===== src/rtl/sata_oob_pkg.sv =====
`default_nettype none
// ============================================================================
// Module      : sata_oob_pkg
// Description : Shared constants and helpers for the SATA out-of-band (OOB)
//               receive detector. Holds the nominal OOB timing in ns, the
//               minimum burst length in UI, the gap classification type and
//               an ns-to-cycles conversion.
// Ports       : none (package)
// Revision    : 1.0 - initial release
// ============================================================================
package sata_oob_pkg;

    // Nominal OOB timing, in ns
    localparam real BURST_NOM_NS     = 106.7;
    localparam real WAKE_GAP_MIN_NS  = 55.0;
    localparam real GAP_SPLIT_NS     = 175.0;
    localparam real RESET_GAP_MAX_NS = 525.0;

    // Shortest active run accepted as a burst, in UI
    localparam int  BURST_MIN_UI     = 4;

    typedef enum logic [1:0] {
        GAP_INVALID = 2'd0,
        GAP_WAKE    = 2'd1,
        GAP_RESET   = 2'd2
    } gap_class_e;

    // Whole sampling-clock cycles in 'ns', truncated toward zero.
    function automatic int ns_to_cycles(input real ns, input real sym_ns,
                                        input int oversample);
        return $rtoi(ns / (sym_ns / real'(oversample)));
    endfunction

endpackage : sata_oob_pkg
`default_nettype wire


===== src/rtl/sata_sync2.sv =====
`default_nettype none
// ============================================================================
// Module      : sata_sync2
// Description : Generic two-flop synchronizer with asynchronous active-low
//               reset to a configurable value.
// Ports       : i_clk     - destination clock
//               i_reset_n - asynchronous active-low reset
//               i_d       - asynchronous input
//               o_q       - synchronized output (2 cycles of latency)
// Revision    : 1.0 - initial release
// ============================================================================
module sata_sync2 #(
    parameter int               WIDTH     = 1,
    parameter logic [WIDTH-1:0] RESET_VAL = '0
) (
    input  logic             i_clk,
    input  logic             i_reset_n,
    input  logic [WIDTH-1:0] i_d,
    output logic [WIDTH-1:0] o_q
);

    logic [WIDTH-1:0] meta_q;
    logic [WIDTH-1:0] sync_q;

    always_ff @(posedge i_clk or negedge i_reset_n) begin
        if (!i_reset_n) begin
            meta_q <= RESET_VAL;
            sync_q <= RESET_VAL;
        end else begin
            meta_q <= i_d;
            sync_q <= meta_q;
        end
    end

    assign o_q = sync_q;

endmodule : sata_sync2
`default_nettype wire


===== src/rtl/mdl_srx_comsigs.sv =====
`default_nettype none
// ============================================================================
// Module      : mdl_srx_comsigs
// Description : SATA OOB receive detector. Measures burst and electrical-idle
//               run lengths on the serial input and flags COMRESET/COMINIT or
//               COMWAKE sequences after three bursts with matching gaps.
// Ports       : i_clk      - sampling clock (OVERSAMPLE cycles per UI)
//               i_reset_n  - asynchronous active-low reset
//               i_rx_p     - serial input, positive leg
//               i_rx_n     - serial input, negative leg
//               o_comreset - COMRESET/COMINIT detected (level, registered)
//               o_comwake  - COMWAKE detected (level, registered)
// Revision    : 1.0 - initial release
// ============================================================================
module mdl_srx_comsigs
    import sata_oob_pkg::*;
#(
    parameter int  OVERSAMPLE   = 4,
    parameter real CLOCK_SYM_NS = 1000.0 / 1500.0
) (
    input  logic i_clk,
    input  logic i_reset_n,
    input  logic i_rx_p,
    input  logic i_rx_n,
    output logic o_comreset,
    output logic o_comwake
);

    localparam int BURST_MIN_CYC     = BURST_MIN_UI * OVERSAMPLE;
    localparam int BURST_MAX_CYC     = ns_to_cycles(2.0 * BURST_NOM_NS, CLOCK_SYM_NS, OVERSAMPLE);
    localparam int WAKE_GAP_MIN_CYC  = ns_to_cycles(WAKE_GAP_MIN_NS, CLOCK_SYM_NS, OVERSAMPLE);
    localparam int GAP_SPLIT_CYC     = ns_to_cycles(GAP_SPLIT_NS, CLOCK_SYM_NS, OVERSAMPLE);
    localparam int RESET_GAP_MAX_CYC = ns_to_cycles(RESET_GAP_MAX_NS, CLOCK_SYM_NS, OVERSAMPLE);

    // The run counter must be able to reach one past the largest threshold.
    localparam int RUN_LIMIT = (RESET_GAP_MAX_CYC > BURST_MAX_CYC) ? RESET_GAP_MAX_CYC
                                                                   : BURST_MAX_CYC;
    localparam int RUN_W     = $clog2(RUN_LIMIT + 2);

    localparam logic [RUN_W-1:0] C_BURST_MIN     = RUN_W'(BURST_MIN_CYC);
    localparam logic [RUN_W-1:0] C_BURST_MAX     = RUN_W'(BURST_MAX_CYC);
    localparam logic [RUN_W-1:0] C_WAKE_GAP_MIN  = RUN_W'(WAKE_GAP_MIN_CYC);
    localparam logic [RUN_W-1:0] C_GAP_SPLIT     = RUN_W'(GAP_SPLIT_CYC);
    localparam logic [RUN_W-1:0] C_RESET_GAP_MAX = RUN_W'(RESET_GAP_MAX_CYC);

    logic             w_raw_active;
    logic             w_act;
    logic [RUN_W-1:0] w_run_inc;
    logic [RUN_W:0]   w_merge_sum;
    logic [RUN_W-1:0] w_merged;
    logic [1:0]       w_rst_inc;
    logic [1:0]       w_wake_inc;
    gap_class_e       w_gap_class;

    logic             act_q, act_d;
    logic [RUN_W-1:0] run_q, run_d;
    logic [RUN_W-1:0] gap_q, gap_d;
    logic [1:0]       rst_cnt_q, rst_cnt_d;
    logic [1:0]       wake_cnt_q, wake_cnt_d;
    logic [1:0]       snap_rst_q, snap_rst_d;
    logic [1:0]       snap_wake_q, snap_wake_d;
    logic             snap_comreset_q, snap_comreset_d;
    logic             snap_comwake_q, snap_comwake_d;
    logic             comreset_q, comreset_d;
    logic             comwake_q, comwake_d;

    // Only a clean complementary pair is activity; equal legs, X or Z are idle.
    assign w_raw_active = ((i_rx_p ^ i_rx_n) === 1'b1);

    sata_sync2 #(
        .WIDTH     (1),
        .RESET_VAL (1'b0)
    ) u_sync (
        .i_clk     (i_clk),
        .i_reset_n (i_reset_n),
        .i_d       (w_raw_active),
        .o_q       (w_act)
    );

    // run_q counts the cycles of the current level seen before this cycle,
    // so on a polarity change it is exactly the length of the run just ended.
    assign w_run_inc   = (run_q == '1) ? run_q : run_q + 1'b1;
    assign w_merge_sum = {1'b0, gap_q} + {1'b0, run_q} + (RUN_W + 1)'(1);
    assign w_merged    = w_merge_sum[RUN_W] ? '1 : w_merge_sum[RUN_W-1:0];
    assign w_rst_inc   = (rst_cnt_q == 2'd3) ? 2'd3 : rst_cnt_q + 2'd1;
    assign w_wake_inc  = (wake_cnt_q == 2'd3) ? 2'd3 : wake_cnt_q + 2'd1;

    always_comb begin
        w_gap_class = GAP_INVALID;
        if (run_q >= C_WAKE_GAP_MIN && run_q < C_GAP_SPLIT) begin
            w_gap_class = GAP_WAKE;
        end else if (run_q >= C_GAP_SPLIT && run_q <= C_RESET_GAP_MAX) begin
            w_gap_class = GAP_RESET;
        end
    end

    always_comb begin
        act_d           = act_q;
        run_d           = run_q;
        gap_d           = gap_q;
        rst_cnt_d       = rst_cnt_q;
        wake_cnt_d      = wake_cnt_q;
        snap_rst_d      = snap_rst_q;
        snap_wake_d     = snap_wake_q;
        snap_comreset_d = snap_comreset_q;
        snap_comwake_d  = snap_comwake_q;
        comreset_d      = comreset_q;
        comwake_d       = comwake_q;

        if (w_act != act_q) begin
            act_d = w_act;
            run_d = RUN_W'(1);
            if (w_act) begin
                // Idle -> active: classify the gap immediately so the output
                // can rise 3 cycles into the burst. The pre-classification
                // state is kept in case this turns out to be a glitch.
                gap_d           = run_q;
                snap_rst_d      = rst_cnt_q;
                snap_wake_d     = wake_cnt_q;
                snap_comreset_d = comreset_q;
                snap_comwake_d  = comwake_q;
                unique case (w_gap_class)
                    GAP_WAKE: begin
                        wake_cnt_d = w_wake_inc;
                        rst_cnt_d  = 2'd0;
                        if (w_wake_inc >= 2'd2) begin
                            comwake_d  = 1'b1;
                            comreset_d = 1'b0;
                        end
                    end
                    GAP_RESET: begin
                        rst_cnt_d  = w_rst_inc;
                        wake_cnt_d = 2'd0;
                        if (w_rst_inc >= 2'd2) begin
                            comreset_d = 1'b1;
                            comwake_d  = 1'b0;
                        end
                    end
                    default: begin
                        rst_cnt_d  = 2'd0;
                        wake_cnt_d = 2'd0;
                        comreset_d = 1'b0;
                        comwake_d  = 1'b0;
                    end
                endcase
            end else if (run_q < C_BURST_MIN) begin
                // Active run too short to be a burst: undo its classification
                // and fold it, plus this cycle, back into the surrounding gap.
                run_d      = w_merged;
                rst_cnt_d  = snap_rst_q;
                wake_cnt_d = snap_wake_q;
                comreset_d = snap_comreset_q;
                comwake_d  = snap_comwake_q;
            end
        end else begin
            run_d = w_run_inc;
            if (act_q) begin
                // Burst far longer than OOB: the link is carrying data.
                if (run_q > C_BURST_MAX) begin
                    rst_cnt_d  = 2'd0;
                    wake_cnt_d = 2'd0;
                    comreset_d = 1'b0;
                    comwake_d  = 1'b0;
                end
            end else begin
                if (run_q > C_GAP_SPLIT) begin
                    comwake_d = 1'b0;
                end
                if (run_q > C_RESET_GAP_MAX) begin
                    rst_cnt_d  = 2'd0;
                    wake_cnt_d = 2'd0;
                    comreset_d = 1'b0;
                    comwake_d  = 1'b0;
                end
            end
        end
    end

    always_ff @(posedge i_clk or negedge i_reset_n) begin
        if (!i_reset_n) begin
            act_q           <= 1'b0;
            run_q           <= '0;
            gap_q           <= '0;
            rst_cnt_q       <= 2'd0;
            wake_cnt_q      <= 2'd0;
            snap_rst_q      <= 2'd0;
            snap_wake_q     <= 2'd0;
            snap_comreset_q <= 1'b0;
            snap_comwake_q  <= 1'b0;
            comreset_q      <= 1'b0;
            comwake_q       <= 1'b0;
        end else begin
            act_q           <= act_d;
            run_q           <= run_d;
            gap_q           <= gap_d;
            rst_cnt_q       <= rst_cnt_d;
            wake_cnt_q      <= wake_cnt_d;
            snap_rst_q      <= snap_rst_d;
            snap_wake_q     <= snap_wake_d;
            snap_comreset_q <= snap_comreset_d;
            snap_comwake_q  <= snap_comwake_d;
            comreset_q      <= comreset_d;
            comwake_q       <= comwake_d;
        end
    end

    assign o_comreset = comreset_q;
    assign o_comwake  = comwake_q;

endmodule : mdl_srx_comsigs
`default_nettype wire


===== config.mk =====
export PLATFORM = asap7
export DESIGN_NAME = mdl_srx_comsigs
export DESIGN_NICKNAME = d
export VERILOG_FILES = /design/src/rtl/sata_oob_pkg.sv /design/src/rtl/sata_sync2.sv /design/src/rtl/mdl_srx_comsigs.sv
export SDC_FILE = /design/constraint.sdc
export NUM_CORES = 1
export LEC_CHECK = 0
export ABC_AREA = 1
export BUFFER_PORTS_ARGS = -buffer_cell BUFx2_ASAP7_75t_R
export CORE_ASPECT_RATIO = 2
export CORE_MARGIN = 1.2
export CORE_UTILIZATION = 40
export CORNER = BC
export CTS_CLUSTER_SIZE = 12
export DETAILED_ROUTE_END_ITERATION = 8
export PLACE_DENSITY = 0.63
export SLEW_MARGIN = 20
export SYNTH_ARGS = -nofsm -noshare
export SYNTH_HDL_FRONTEND = slang
export SYNTH_SLANG_ARGS = --single-unit

===== constraint.sdc =====
# times in ps, capacitances in fF
create_clock -name i_clk -period 680 [get_ports i_clk]
set_clock_uncertainty 10 [all_clocks]
set_input_delay 34 -clock i_clk [delete_from_list [all_inputs] [get_ports i_clk]]
set_output_delay 34 -clock i_clk [all_outputs]
set_load 10 [all_outputs]

===== asap7_excerpts/config.mk =====
# Some lines of asap7/config.mk
# The design's config.mk overrides what is set with ?=.
export DONT_USE_CELLS          = *x1p*_ASAP7* *xp*_ASAP7*
export DONT_USE_CELLS          += SDF* ICG*
export PLACE_DENSITY ?= 0.60
export MIN_ROUTING_LAYER       ?= M2
export MIN_CLK_ROUTING_LAYER   ?= M4
export MAX_ROUTING_LAYER       ?= M7

===== asap7_excerpts/tech.lef =====
# Some lines of asap7/lef/asap7_tech_1x_201209.lef
LAYER M2
  TYPE ROUTING ;
  DIRECTION HORIZONTAL ;
  WIDTH 0.018 ;
  PITCH 0.045 0.036 ;
END M2
LAYER M3
  TYPE ROUTING ;
  DIRECTION VERTICAL ;
  PITCH 0.036 ;
  WIDTH 0.018 ;
END M3
LAYER M4
  TYPE ROUTING ;
  DIRECTION HORIZONTAL ;
  PITCH 0.048 ;
  WIDTH 0.024 ;
END M4
LAYER M5
  TYPE ROUTING ;
  DIRECTION VERTICAL ;
  PITCH 0.048 ;
  WIDTH 0.024 ;
END M5
LAYER M6
  TYPE ROUTING ;
  DIRECTION HORIZONTAL ;
  PITCH 0.064 ;
  WIDTH 0.032 ;
END M6
LAYER M7
  TYPE ROUTING ;
  DIRECTION VERTICAL ;
  PITCH 0.064 ;
  WIDTH 0.032 ;
  TYPE ROUTING ;
  DIRECTION VERTICAL ;
END M7
# Some lines of asap7/lef/asap7sc7p5t_28_R_1x_220121a.lef
SITE asap7sc7p5t
  CLASS CORE ;
  SIZE 0.054 BY 0.270 ;
END asap7sc7p5t

===== asap7_excerpts/setRC.tcl =====
# Some lines of asap7/setRC.tcl
# kohm/um and fF/um, for estimates until the routed wires are extracted.
set_layer_rc -layer M2 -resistance 4.62311E-02 -capacitance 1.84542E-01
set_layer_rc -layer M3 -resistance 3.63251E-02 -capacitance 1.53955E-01
set_layer_rc -layer M4 -resistance 2.03083E-02 -capacitance 1.89434E-01
set_layer_rc -layer M5 -resistance 1.93005E-02 -capacitance 1.71593E-01
set_layer_rc -layer M6 -resistance 1.18619E-02 -capacitance 1.76146E-01
set_layer_rc -layer M7 -resistance 1.25311E-02 -capacitance 1.47030E-01
set_wire_rc -signal -resistance 3.23151E-02 -capacitance 1.73323E-01
set_wire_rc -clock -resistance 5.13971E-02 -capacitance 1.44549E-01

===== asap7_excerpts/cells.lib =====
/* An excerpt, not the whole library; the values are those that the flow read. Cells: for some kinds
   of gate, the type with the most total area after synthesis. Some cells of the worst setup path
   after synthesis are included. Delay tables are given for some arcs of that path. Further tables
   are examples, with their first few index points only. Units and nominal conditions, the same in
   each file, are given once. Other cells, attributes and tables are omitted. */
/* asap7/lib/NLDM/asap7sc7p5t_AO_RVT_FF_nldm_211120.lib.gz */
library (asap7sc7p5t_AO_RVT_FF_nldm_211120) {
  delay_model : table_lookup;
  capacitive_load_unit (1,ff);
  leakage_power_unit : "1pW";
  time_unit : "1ps";
  voltage_unit : "1V";
  nom_temperature : 0;
  nom_voltage : 0.77;
  operating_conditions (PVT_0P77V_0C) {
    process : 1;
    temperature : 0;
    voltage : 0.77;
  }
  cell (AOI21x1_ASAP7_75t_R) {
    area : 0.11664;
    leakage_power () {
      value : 80.7926;
    }
    pin (Y) {
      direction : output;
      function : "(!A1 * !B) + (!A2 * !B)";
    }
    pin (A1) {
      direction : input;
      capacitance : 1.23979;
      rise_capacitance : 1.22328;
      fall_capacitance : 1.23979;
    }
    pin (A2) {
      direction : input;
      capacitance : 1.08977;
      rise_capacitance : 1.08884;
      fall_capacitance : 1.08977;
    }
    pin (B) {
      direction : input;
      capacitance : 1.24162;
      rise_capacitance : 1.24162;
      fall_capacitance : 1.23913;
    }
  }
}
/* asap7/lib/NLDM/asap7sc7p5t_INVBUF_RVT_FF_nldm_220122.lib.gz */
library (asap7sc7p5t_INVBUF_RVT_FF_nldm_211120) {
  lu_table_template (delay_template_7x7_x1) {
    variable_1 : input_net_transition;
    variable_2 : total_output_net_capacitance;
  }
  cell (INVx1_ASAP7_75t_R) {
    area : 0.04374;
    pin (Y) {
      direction : output;
      function : "!A";
      timing () {
        related_pin : "A";
        timing_sense : negative_unate;
        timing_type : combinational;
        cell_fall (delay_template_7x7_x1) {
          index_1 ("5, 10, 20, 40, 80, 160, 320");
          index_2 ("0.72, 1.44, 2.88, 5.76, 11.52, 23.04, 46.08");
          values ( \
            "4.69356, 6.37879, 9.72935, 16.3992, 29.7051, 56.2699, 109.458", \
            "5.91043, 7.93671, 11.3697, 17.9746, 31.2557, 57.8164, 110.967", \
            "7.4414, 10.1602, 14.3589, 21.2492, 34.4354, 61.0358, 114.182", \
            "9.35102, 13.0167, 18.6943, 27.2499, 40.9069, 67.4718, 120.526", \
            "11.6061, 16.525, 24.021, 35.6269, 53.035, 80.1167, 133.667", \
            "14.0438, 20.6049, 30.6629, 45.8437, 69.4384, 104.651, 159.314", \
            "15.9662, 24.7547, 38.2493, 58.9832, 90.5531, 137.12, 207.424" \
          );
        }
      }
    }
    pin (A) {
      direction : input;
      capacitance : 0.683716;
      rise_capacitance : 0.683678;
      fall_capacitance : 0.683716;
    }
  }
}
/* asap7/lib/NLDM/asap7sc7p5t_OA_RVT_FF_nldm_211120.lib.gz */
library (asap7sc7p5t_OA_RVT_FF_nldm_211120) {
  cell (OAI21x1_ASAP7_75t_R) {
    area : 0.11664;
    leakage_power () {
      value : 91.5746;
    }
    pin (Y) {
      direction : output;
      function : "(!A1 * !A2) + (!B)";
    }
    pin (A1) {
      direction : input;
      capacitance : 1.23921;
      rise_capacitance : 1.23921;
      fall_capacitance : 1.22492;
    }
    pin (A2) {
      direction : input;
      capacitance : 1.07892;
      rise_capacitance : 1.07761;
      fall_capacitance : 1.07892;
    }
    pin (B) {
      direction : input;
      capacitance : 1.37889;
      rise_capacitance : 1.37827;
      fall_capacitance : 1.37889;
    }
  }
}
/* asap7/lib/NLDM/asap7sc7p5t_SIMPLE_RVT_FF_nldm_211120.lib.gz */
library (asap7sc7p5t_SIMPLE_RVT_FF_nldm_250407) {
  power_lut_template (power_template_7x7) {
    variable_1 : input_transition_time;
    variable_2 : total_output_net_capacitance;
  }
  cell (NAND2x1_ASAP7_75t_R) {
    area : 0.08748;
    cell_leakage_power : 73.0228;
    leakage_power () {
      value : 73.0228;
    }
    pin (Y) {
      direction : output;
      function : "(!A) + (!B)";
    }
    pin (A) {
      direction : input;
      capacitance : 1.07898;
      rise_capacitance : 1.07898;
      fall_capacitance : 1.04531;
    }
    pin (B) {
      direction : input;
      capacitance : 1.08055;
      rise_capacitance : 1.07894;
      fall_capacitance : 1.08055;
    }
  }
  cell (NOR2x1_ASAP7_75t_R) {
    area : 0.08748;
    cell_leakage_power : 45.8729;
    leakage_power () {
      value : 45.8729;
    }
    pin (Y) {
      direction : output;
      function : "(!A * !B)";
      internal_power () {
        related_pin : "B";
        rise_power (power_template_7x7) {
          index_1 ("5, 10, 20");
          index_2 ("0.72, 1.44, 2.88");
          values ( \
            "0.582777, 0.596245, 0.607077", \
            "0.567803, 0.578972, 0.593691", \
            "0.565157, 0.570824, 0.580211" \
          );
        }
      }
    }
    pin (A) {
      direction : input;
      capacitance : 1.08944;
      rise_capacitance : 1.05275;
      fall_capacitance : 1.08944;
    }
    pin (B) {
      direction : input;
      capacitance : 1.10419;
      rise_capacitance : 1.10419;
      fall_capacitance : 1.10223;
    }
  }
}
/* asap7/lib/NLDM/asap7sc7p5t_SEQ_RVT_FF_nldm_220123.lib */
library (asap7sc7p5t_SEQ_RVT_FF_nldm_220123) {
  lu_table_template (delay_template_7x7) {
    variable_1 : input_net_transition;
    variable_2 : total_output_net_capacitance;
  }
  power_lut_template (passive_power_template_7x1) {
    variable_1 : input_transition_time;
  }
  cell (DFFASRHQNx1_ASAP7_75t_R) {
    area : 0.37908;
    leakage_power () {
      value : 190.671;
    }
    pin (QN) {
      direction : output;
      function : "IQN";
      timing () {
        related_pin : "CLK";
        timing_sense : non_unate;
        timing_type : rising_edge;
        cell_fall (delay_template_7x7) {
          index_1 ("5, 10, 20, 40, 80, 160, 320");
          index_2 ("0.72, 1.44, 2.88, 5.76, 11.52, 23.04, 46.08");
          values ( \
            "36.5224, 40.4407, 46.7566, 56.3899, 71.9257, 99.6584, 153.253", \
            "38.0546, 41.9779, 48.2945, 57.9249, 73.4601, 101.169, 154.744", \
            "40.8568, 44.7739, 51.0991, 60.73, 76.2625, 103.966, 157.508", \
            "45.0069, 48.9207, 55.2367, 64.8754, 80.4174, 108.155, 161.747", \
            "50.5199, 54.4289, 60.7485, 70.3828, 85.9414, 113.695, 167.257", \
            "57.7569, 61.6462, 67.9493, 77.5765, 93.1119, 120.851, 174.49", \
            "66.8251, 70.6945, 76.9778, 86.5942, 102.135, 129.85, 183.41" \
          );
        }
      }
    }
    pin (CLK) {
      direction : input;
      capacitance : 0.503152;
      rise_capacitance : 0.503152;
      fall_capacitance : 0.502958;
      internal_power () {
        when : "(!D * !RESETN * !SETN * !QN)";
        rise_power (passive_power_template_7x1) {
          index_1 ("5, 10, 20");
          values ( \
            "0.3345, 0.32966, 0.324972" \
          );
        }
      }
    }
    pin (D) {
      direction : input;
      capacitance : 0.623429;
      rise_capacitance : 0.623429;
      fall_capacitance : 0.620511;
    }
    pin (RESETN) {
      direction : input;
      capacitance : 0.802909;
      rise_capacitance : 0.802909;
      fall_capacitance : 0.800303;
    }
    pin (SETN) {
      direction : input;
      capacitance : 1.16446;
      rise_capacitance : 1.16211;
      fall_capacitance : 1.16446;
    }
    ff (IQN,IQNN) {
      clear : "!SETN";
      clocked_on : "CLK";
      next_state : "!D";
      preset : "!RESETN";
    }
  }
}

## After elaboration in Yosys (flattened, before gate mapping)

Cells that the tools add are included.

- Muxes and demuxes: 38
- Eq/ne operators: 12
- Add/subtract/negate cells: 5
- Order comparisons: 10
- Bitwise logic cells: 1
- Reductions and logical operators: 8

Operators with widths:

| cell | number |
|---|---|
| two-way mux 12 bit | 5 |
| two-way mux 2 bit | 15 |
| > comparator 12 x 11 -> 1 bit (second input constant) | 2 |
| two-way mux 1 bit | 16 |
| adder 12 x 12 -> 13 bit | 1 |
| adder 13 x 1 -> 13 bit (second input constant) | 1 |
| adder 12 x 1 -> 12 bit (second input constant) | 1 |
| equality test 12 bit (second input constant) | 1 |
| greater-or-equal comparator 12 x 11 -> 1 bit (second input constant) | 1 |
| greater-or-equal comparator 12 x 9 -> 1 bit (second input constant) | 1 |
| > comparator 12 bit (second input constant) | 1 |
| <= comparator 12 bit (second input constant) | 1 |
| less-than comparator 12 x 11 -> 1 bit (second input constant) | 1 |
| less-than comparator 12 x 5 -> 1 bit (second input constant) | 1 |
| AND reduction 5 bit | 2 |
| inequality test 4 bit (second input constant) | 2 |
| equality test 2 bit (second input constant) | 3 |
| inequality test 3 x 1 -> 1 bit (second input constant) | 2 |
| adder 2 x 1 -> 2 bit (second input constant) | 2 |
| greater-or-equal comparator 2 bit (second input constant) | 2 |
| one-hot mux 1 bit (2 select lines) | 2 |
| nonzero test 4 bit | 1 |
| AND reduction 3 bit | 1 |
| nonzero test 3 bit | 1 |
| other kinds (7) | 8 |

- Input port bits: 4
- Word-level logic and storage cells: 87
- Register bits after elaboration: 39

## Logic depth before layout (Yosys ltp)

- Word-level depth: 8
- Gate-level depth with buffers: 12

## By module

Synthesis repeated with hierarchy kept, for this count alone.

- Cells, all modules: 435
- Area, all modules: 55.098 um^2

By module, submodules not included:

| module | cells an instance | area each (um^2) | instances | sequential area each (um^2) |
|---|---|---|---|---|
| mdl_srx_comsigs | 430 | 54.150 | 1 | 14.026 |
| sata_sync2 | 5 | 0.948 | 1 | 0.758 |

## Least setup slack after synthesis

No wires, ideal clock.

- Path type: reg2reg
- Start: register run_q[0]
- End: register run_q[2]
- Path buffers: 2
- Cell stages (with the launch flop): 13
- Clock period less this slack: 250.2 ps
- Data required time: 655.0 ps
- Arrival time: 225.2 ps
- Setup slack: 429.8 ps
- Cells stage by stage: DFFASRHQNx1 -> BUFx3 -> NAND2x1 -> INVx1 -> FAx1 -> INVx1 -> OA21x2 -> NOR2x2 -> NAND2x2 -> NAND2x2 -> BUFx12f -> OAI21x1 -> NAND2x2

- Cells in the longest elaborated chain, start to end: 6

Ends and longest elaborated chain:

| item | line | RTL |
|---|---|---|
| from (decl) | mdl_srx_comsigs.sv:56 | `logic [RUN_W-1:0] run_q, run_d;` |
| from (signal assigned) | mdl_srx_comsigs.sv:194 | `run_q <= run_d;` |
| adder 12 x 12 -> 13 bit | mdl_srx_comsigs.sv:83 | `assign w_merge_sum = {1'b0, gap_q} + {1'b0, run_q} + (RUN_W + 1)'(1);` |
| adder 13 x 1 -> 13 bit | mdl_srx_comsigs.sv:83 |  |
| two-way mux 12 bit | mdl_srx_comsigs.sv:84 | `assign w_merged = w_merge_sum[RUN_W] ? '1 : w_merge_sum[RUN_W-1:0];` |
| two-way mux 12 bit | mdl_srx_comsigs.sv:146 | `end else if (run_q < C_BURST_MIN) begin` |
| two-way mux 12 bit | mdl_srx_comsigs.sv:113 | `if (w_act) begin` |
| two-way mux 12 bit | mdl_srx_comsigs.sv:110 | `if (w_act != act_q) begin` |

Several ways; a longest one is shown, not always the timed one. The select of a mux whose other input is x is not followed.
A chain may end at the register's enable or synchronous reset.

## Worst setup path after layout

- Start: register act_q
- End: register rst_cnt_q[1]

- Cells in the longest elaborated chain, start to end: 3

Ends and longest elaborated chain:

| item | line | RTL |
|---|---|---|
| from (decl) | mdl_srx_comsigs.sv:55 | `logic act_q, act_d;` |
| from (signal assigned) | mdl_srx_comsigs.sv:193 | `act_q <= act_d;` |
| inequality test 1 bit | mdl_srx_comsigs.sv:110 |  |
| inequality test 3 x 1 -> 1 bit (no source line) / nonzero test 3 bit (equally long branches) | -- |  |
| AND reduction 3 bit (no source line) | -- |  |
| to (signal assigned) | mdl_srx_comsigs.sv:196 | `rst_cnt_q <= rst_cnt_d;` |
| to (decl) | mdl_srx_comsigs.sv:58 | `logic [1:0] rst_cnt_q, rst_cnt_d;` |

Several ways; a longest one is shown, not always the timed one.

## Use of the excerpt's cells after synthesis

Cells by type:

| cell | number | area (um^2) |
|---|---|---|
| DFFASRHQNx1 | 39 | 14.784 |
| NOR2x1 | 61 | 5.336 |
| OAI21x1 | 38 | 4.432 |
| NAND2x1 | 43 | 3.762 |
| AOI21x1 | 23 | 2.683 |
| INVx1 | 48 | 2.100 |
| types not in the excerpt (33) | 149 | 19.114 |
| total | 401 | 52.211 |

## Slew, load and delay along the worst setup path after synthesis

No wires, ideal clock.

- Path type: reg2reg
- Clock arrival at the launching flip-flop: 0.0 ps

Arc by arc:

| cell | pins | edge in and out | input transition (ps) | load (fF) | cell delay (ps) | output arrival (ps) |
|---|---|---|---|---|---|---|
| DFFASRHQNx1 | CLK->QN | rise->fall | 0.0 | 0.69 | 34.8 | 34.8 |
| BUFx3 | A->Y | fall->fall | 14.2 | 8.28 | 21.5 | 56.4 |
| NAND2x1 | B->Y | fall->rise | 16.9 | 1.74 | 12.8 | 69.2 |
| INVx1 | A->Y | rise->fall | 20.1 | 3.31 | 15.4 | 84.6 |
| FAx1 | CI->CON | fall->rise | 20.1 | 2.84 | 29.4 | 113.9 |
| INVx1 | A->Y | rise->fall | 52.0 | 2.01 | 16.5 | 130.5 |
| OA21x2 | A2->Y | fall->fall | 20.9 | 4.30 | 26.0 | 156.4 |
| NOR2x2 | B->Y | fall->rise | 15.2 | 2.22 | 9.7 | 166.2 |
| NAND2x2 | B->Y | rise->fall | 12.4 | 2.22 | 7.7 | 173.9 |
| NAND2x2 | B->Y | fall->rise | 9.6 | 4.86 | 12.7 | 186.6 |
| BUFx12f | A->Y | rise->rise | 21.0 | 11.43 | 17.8 | 204.4 |
| OAI21x1 | A2->Y | rise->fall | 10.7 | 2.04 | 9.9 | 214.3 |
| NAND2x2 | A->Y | fall->rise | 20.2 | 0.62 | 10.9 | 225.2 |

- Arrival time: 225.2 ps
- Data required time: 655.0 ps
- Setup slack: 429.8 ps

==> flow_summary_export.csv <==
group,metric,value,unit
setup_path,reg2reg_depth,6,
placed_design,post-place-ws,353.6,ps
timing,worst_slew_margin_relative_to_its_limit,29.40,%
yosys,ys_ff_latch,39,
yosys,synth_area_leader_cell,"DFFASRHQNx1_ASAP7_75t_R",
yosys,syn_area,52.21,sq um
setup_path,critical_setup_path_kind,"reg -> reg",
setup_path,cpPeakStageDelay,99,ps
timing,timing.final.crit_share,48.04,%
final_layout,insertedDiodeCount,0,
timing,setup_viol_count_final,0,
setup_path,cp.depth,6,
clocking,total_cts_buffers,5,
global_routing,grt_util_all_layers,6.661,%
yosys,yosysSeqAreaShare,28.32,%
power_and_ir_drop,power.switching,212.0,uW
clocking,cts.repair_timing.setup_buffer_count,0,
floorplan,floorplan.core_area,127.3,sq um
timing,worst_hold_slack,0.3162,ps
clocking,buffer_levels_on_the_longest_clock_path,2,
yosys,netlist_top_cells_area,"DFFASRHQNx1_ASAP7_75t_R 28%, NOR2x1_ASAP7_75t_R 10%, OAI21x1_ASAP7_75t_R 8.5%",
floorplan,pin_count,6,
power_and_ir_drop,combinationalPowerShare,56.6,%
clocking,cts_resized,0,
setup_path,crit_path_cell_trace,"INVx1 -> NOR2x1 -> NOR2x2 -> INVx1 -> NAND2x1 -> OAI22x1",
yosys,postSynthCellCount,401,
setup_path,cell_seen_most_often_among_critical_path_stages,"INVx1_ASAP7_75t_R",
timing,report.final.slew_viol_count,0,
clocking,worstSkewPairLatency,43,ps
status,status,"finished, final reports clean",
clocking,clk_root_buffer_cell,"BUFx4_ASAP7_75t_R",
timing,period_needed,326.7,ps
timing,hold_viol,0,
drt,num_vias,3181,
floorplan,die_width,10.48,um
flow_run,drv.max_cap_violation_count,0,
final_layout,fillerInstances,691,
yosys,synth_xor_xnor_area_share,6.562,%
clocking,total_of_hold_buffers_inserted_after_clock_tree_synthesis,2,
yosys,fraction_of_the_mapped_netlist_area_in_compound_gates,21.03,%
drt,drtPass1Iterations,4,
floorplan,fp-row-count,59,
setup_path,critPathSlowestCell,"NOR2x1_ASAP7_75t_R",
floorplan,vertical_die_dimension,18.56,um
yosys,synth-adder-area-share,1.648,%
setup_path,critical_path.reg2reg.startpoint,"act_q",
yosys,yosys_warnings,1,
drt,viasPerCell,5.721,
timing,grt_setup_unrepaired,"no",
yosys,post_synth_and_or_nand_nor_area_fraction,33.15,%
power_and_ir_drop,internal_power,209.9,uW
final_layout,final_cell_area,56.57,sq um
yosys,synth_comb_area_leader,"simple AND/OR/NAND/NOR gates",
drt,routedWlPerCell,1.831,um
clocking,clock_sinks,39,
placed_design,total_placed_instance_area,55.56,sq um
yosys,postSynthAreaPerCell,0.1302,sq um
final_layout,flow.area_growth_from_synthesis,8.350,%
yosys,synth-async-reset-ratio,100.0,%
floorplan,initial_core_utilization,41.01,%
yosys,yosys.cell_types.count,39,
global_routing,via_count_of_the_first_global_routing_pass,3148,
setup_path,worst_ep_arrival,348,ps
drt,detail_route.drc_violations,0,
final_layout,utilization_of_the_core_after_routing,44.43,%
global_routing,grt_first_pass_wirelength,1.597,mm
setup_path,timing.critical_path.to_type,"register",
setup_path,worstPathRequired,701,ps
placed_design,port_buffers,5,
timing,final_critical_path_setup_slack,353.3,ps
power_and_ir_drop,power.clock.fraction,13.7,%
yosys,synth.top_cell.area_share,28.32,%
power_and_ir_drop,switching_share,50.24,%
setup_path,worst_setup_path_start_kind,"register",
clocking,ctsHtreeMaxLevel,2,
drt,detail-route-antenna-nets,0,
min_path,worst_hold_path_type,"in -> async",
drt,detail_route.wirelength,1.018,mm
placed_design,gpl.final_weighted_congestion,0.5479,
global_routing,grt_max_degree,40,
timing,max_freq,3061,MHz
power_and_ir_drop,pwr-share-seq,29.7,%
setup_path,critical_path_buffer_and_inverter_count,2,
clocking,clk_pin_slew_worst_paths,18,ps
setup_path,setup_slack_of_the_worst_register_to_register_path,353,ps
power_and_ir_drop,ir_drop,0.001846,V
power_and_ir_drop,p_per_area,7459,nW/um^2
final_layout,share_of_final_layout_standard_cells_stronger_than_drive_strength_1,21.23,%
floorplan,die-area,194.4,sq um
setup_path,regToRegEndpoint,"rst_cnt_q[1]",
global_routing,globalRouteOverflowTotal,0,
setup_path,critical_path_peak_fanout,36,
power_and_ir_drop,static-leakage-power,0.02990,uW
timing,tightestPinTransition,225.9,ps
yosys,ys_dominant_reg_cell,"DFFASRHQNx1_ASAP7_75t_R",
drt,dr.first_iter.drc_count,30,
final_layout,num-nets-final,442,
setup_path,cpLargestDelayFamily,"simple AND/OR/NAND/NOR gates",
placed_design,dp.final_hpwl,863.6,um
timing,setup_tns,0,ps
clocking,cts_tree,"built",
-- metrics by stage --
stage / total power, uW / std cells
after global routing: 437.8 / 556
after CTS: 424.0 / 556
final: 422.0 / 556
after floorplan: 358.9 / 439
after detailed placement: 365.7 / 546
after global placement: 364.8 / 546
-- sequential cells by signal (all words and copies together), names as in the netlist --
name / count
wake_cnt_q: 2
snap_rst_q: 2
snap_comreset_q: 1
gap_q: 12
act_q: 1
u_sync.o_q: 1
o_comreset: 1
rst_cnt_q: 2
run_q: 12
snap_comwake_q: 1
u_sync.meta_q: 1
snap_wake_q: 2
o_comwake: 1
-- worst max-delay path by stage --
stage	startpoint	end	slack, ps
finish	act_q	rst_cnt_q[1]	353
global route	act_q	rst_cnt_q[0]	337
CTS	act_q	rst_cnt_q[1]	351
detailed placement	act_q	rst_cnt_q[1]	354
global placement	act_q	rst_cnt_q[0]	357
floorplan	run_q[0]	run_q[2]	430
-- power groups by stage --
stage          registers, uW  logic [uW]  clock network [uW]
5_1_grt                  127         249                61.3
6_report                 125         239                57.6
4_1_cts                  126         240                58.8
2_1_floorplan            100         259                   0
3_3_place_gp             127         238                   0
3_5_place_dp             127         238                   0
-- final cells by class --
cell class	instances	area, sq um	area share (%)
well taps	118	3.441	6.082
flip-flops and latches	39	14.78	26.13
tie cells	39	1.706	3.015
clock inverters	1	0.1021	0.1804
repair buffers	7	0.5103	0.9021
multi-input cells	288	32.57	57.58
inverters	57	2.697	4.768
clock buffers	7	0.7582	1.340
-- worst register-to-register path, stage by stage, from the launching register on --
cell and delay [ps]:
DFFASRHQNx1_ASAP7_75t_R 54, INVx1_ASAP7_75t_R 18, NOR2x1_ASAP7_75t_R 99, NOR2x2_ASAP7_75t_R 49, INVx1_ASAP7_75t_R 43, NAND2x1_ASAP7_75t_R 26, OAI22x1_ASAP7_75t_R 15
-- kinds of logic after synthesis --
group                      count (synthesis)
and+or+nand+nor                          163
AOI/OAI and AO/OA                         98
buffers and inverters                     73
DFF                                       39
xor gates and xnor gates                  21
adders and majority gates                  6
other                                      1
-- cells in the final DEF, fill, tap and decap left out, types with 14 or more instances in the layout --
master / n
OAI21x1_ASAP7_75t_R: 38
XOR2x2_ASAP7_75t_R: 14
NOR2x1_ASAP7_75t_R: 61
AOI21x1_ASAP7_75t_R: 23
TIEHIx1_ASAP7_75t_R: 39
DFFASRHQNx1_ASAP7_75t_R: 39
NAND2x1_ASAP7_75t_R: 43
AO21x1_ASAP7_75t_R: 23
NAND2x2_ASAP7_75t_R: 16
INVx1_ASAP7_75t_R: 48
-- cells in the mapped netlist, drive strengths merged, types with 5 or more instances --
cell       instances
NAND3              9
NAND2             59
AO21              23
DFFASRHQN         39
OAI22              5
AND3               7
AOI21             23
OAI21             38
MAJ                5
XNOR2              5
NOR2              68
AND2              10
BUF               16
XOR2              16
OA21               5
INV               57
-- layer usage --
layer  up-vias  share of wire [%]  GRT usage (%)  wire (um)
M6           0                  0              0          0
M7           -                  0              0          0
M1        1285                  -              -          -
M3          60                 68          18.52        690
M2        1823                 29          10.29        291
M5           0                1.8          1.835         18
M4          13                1.8         0.5988         18
Power figures use the tool's default switching activity.
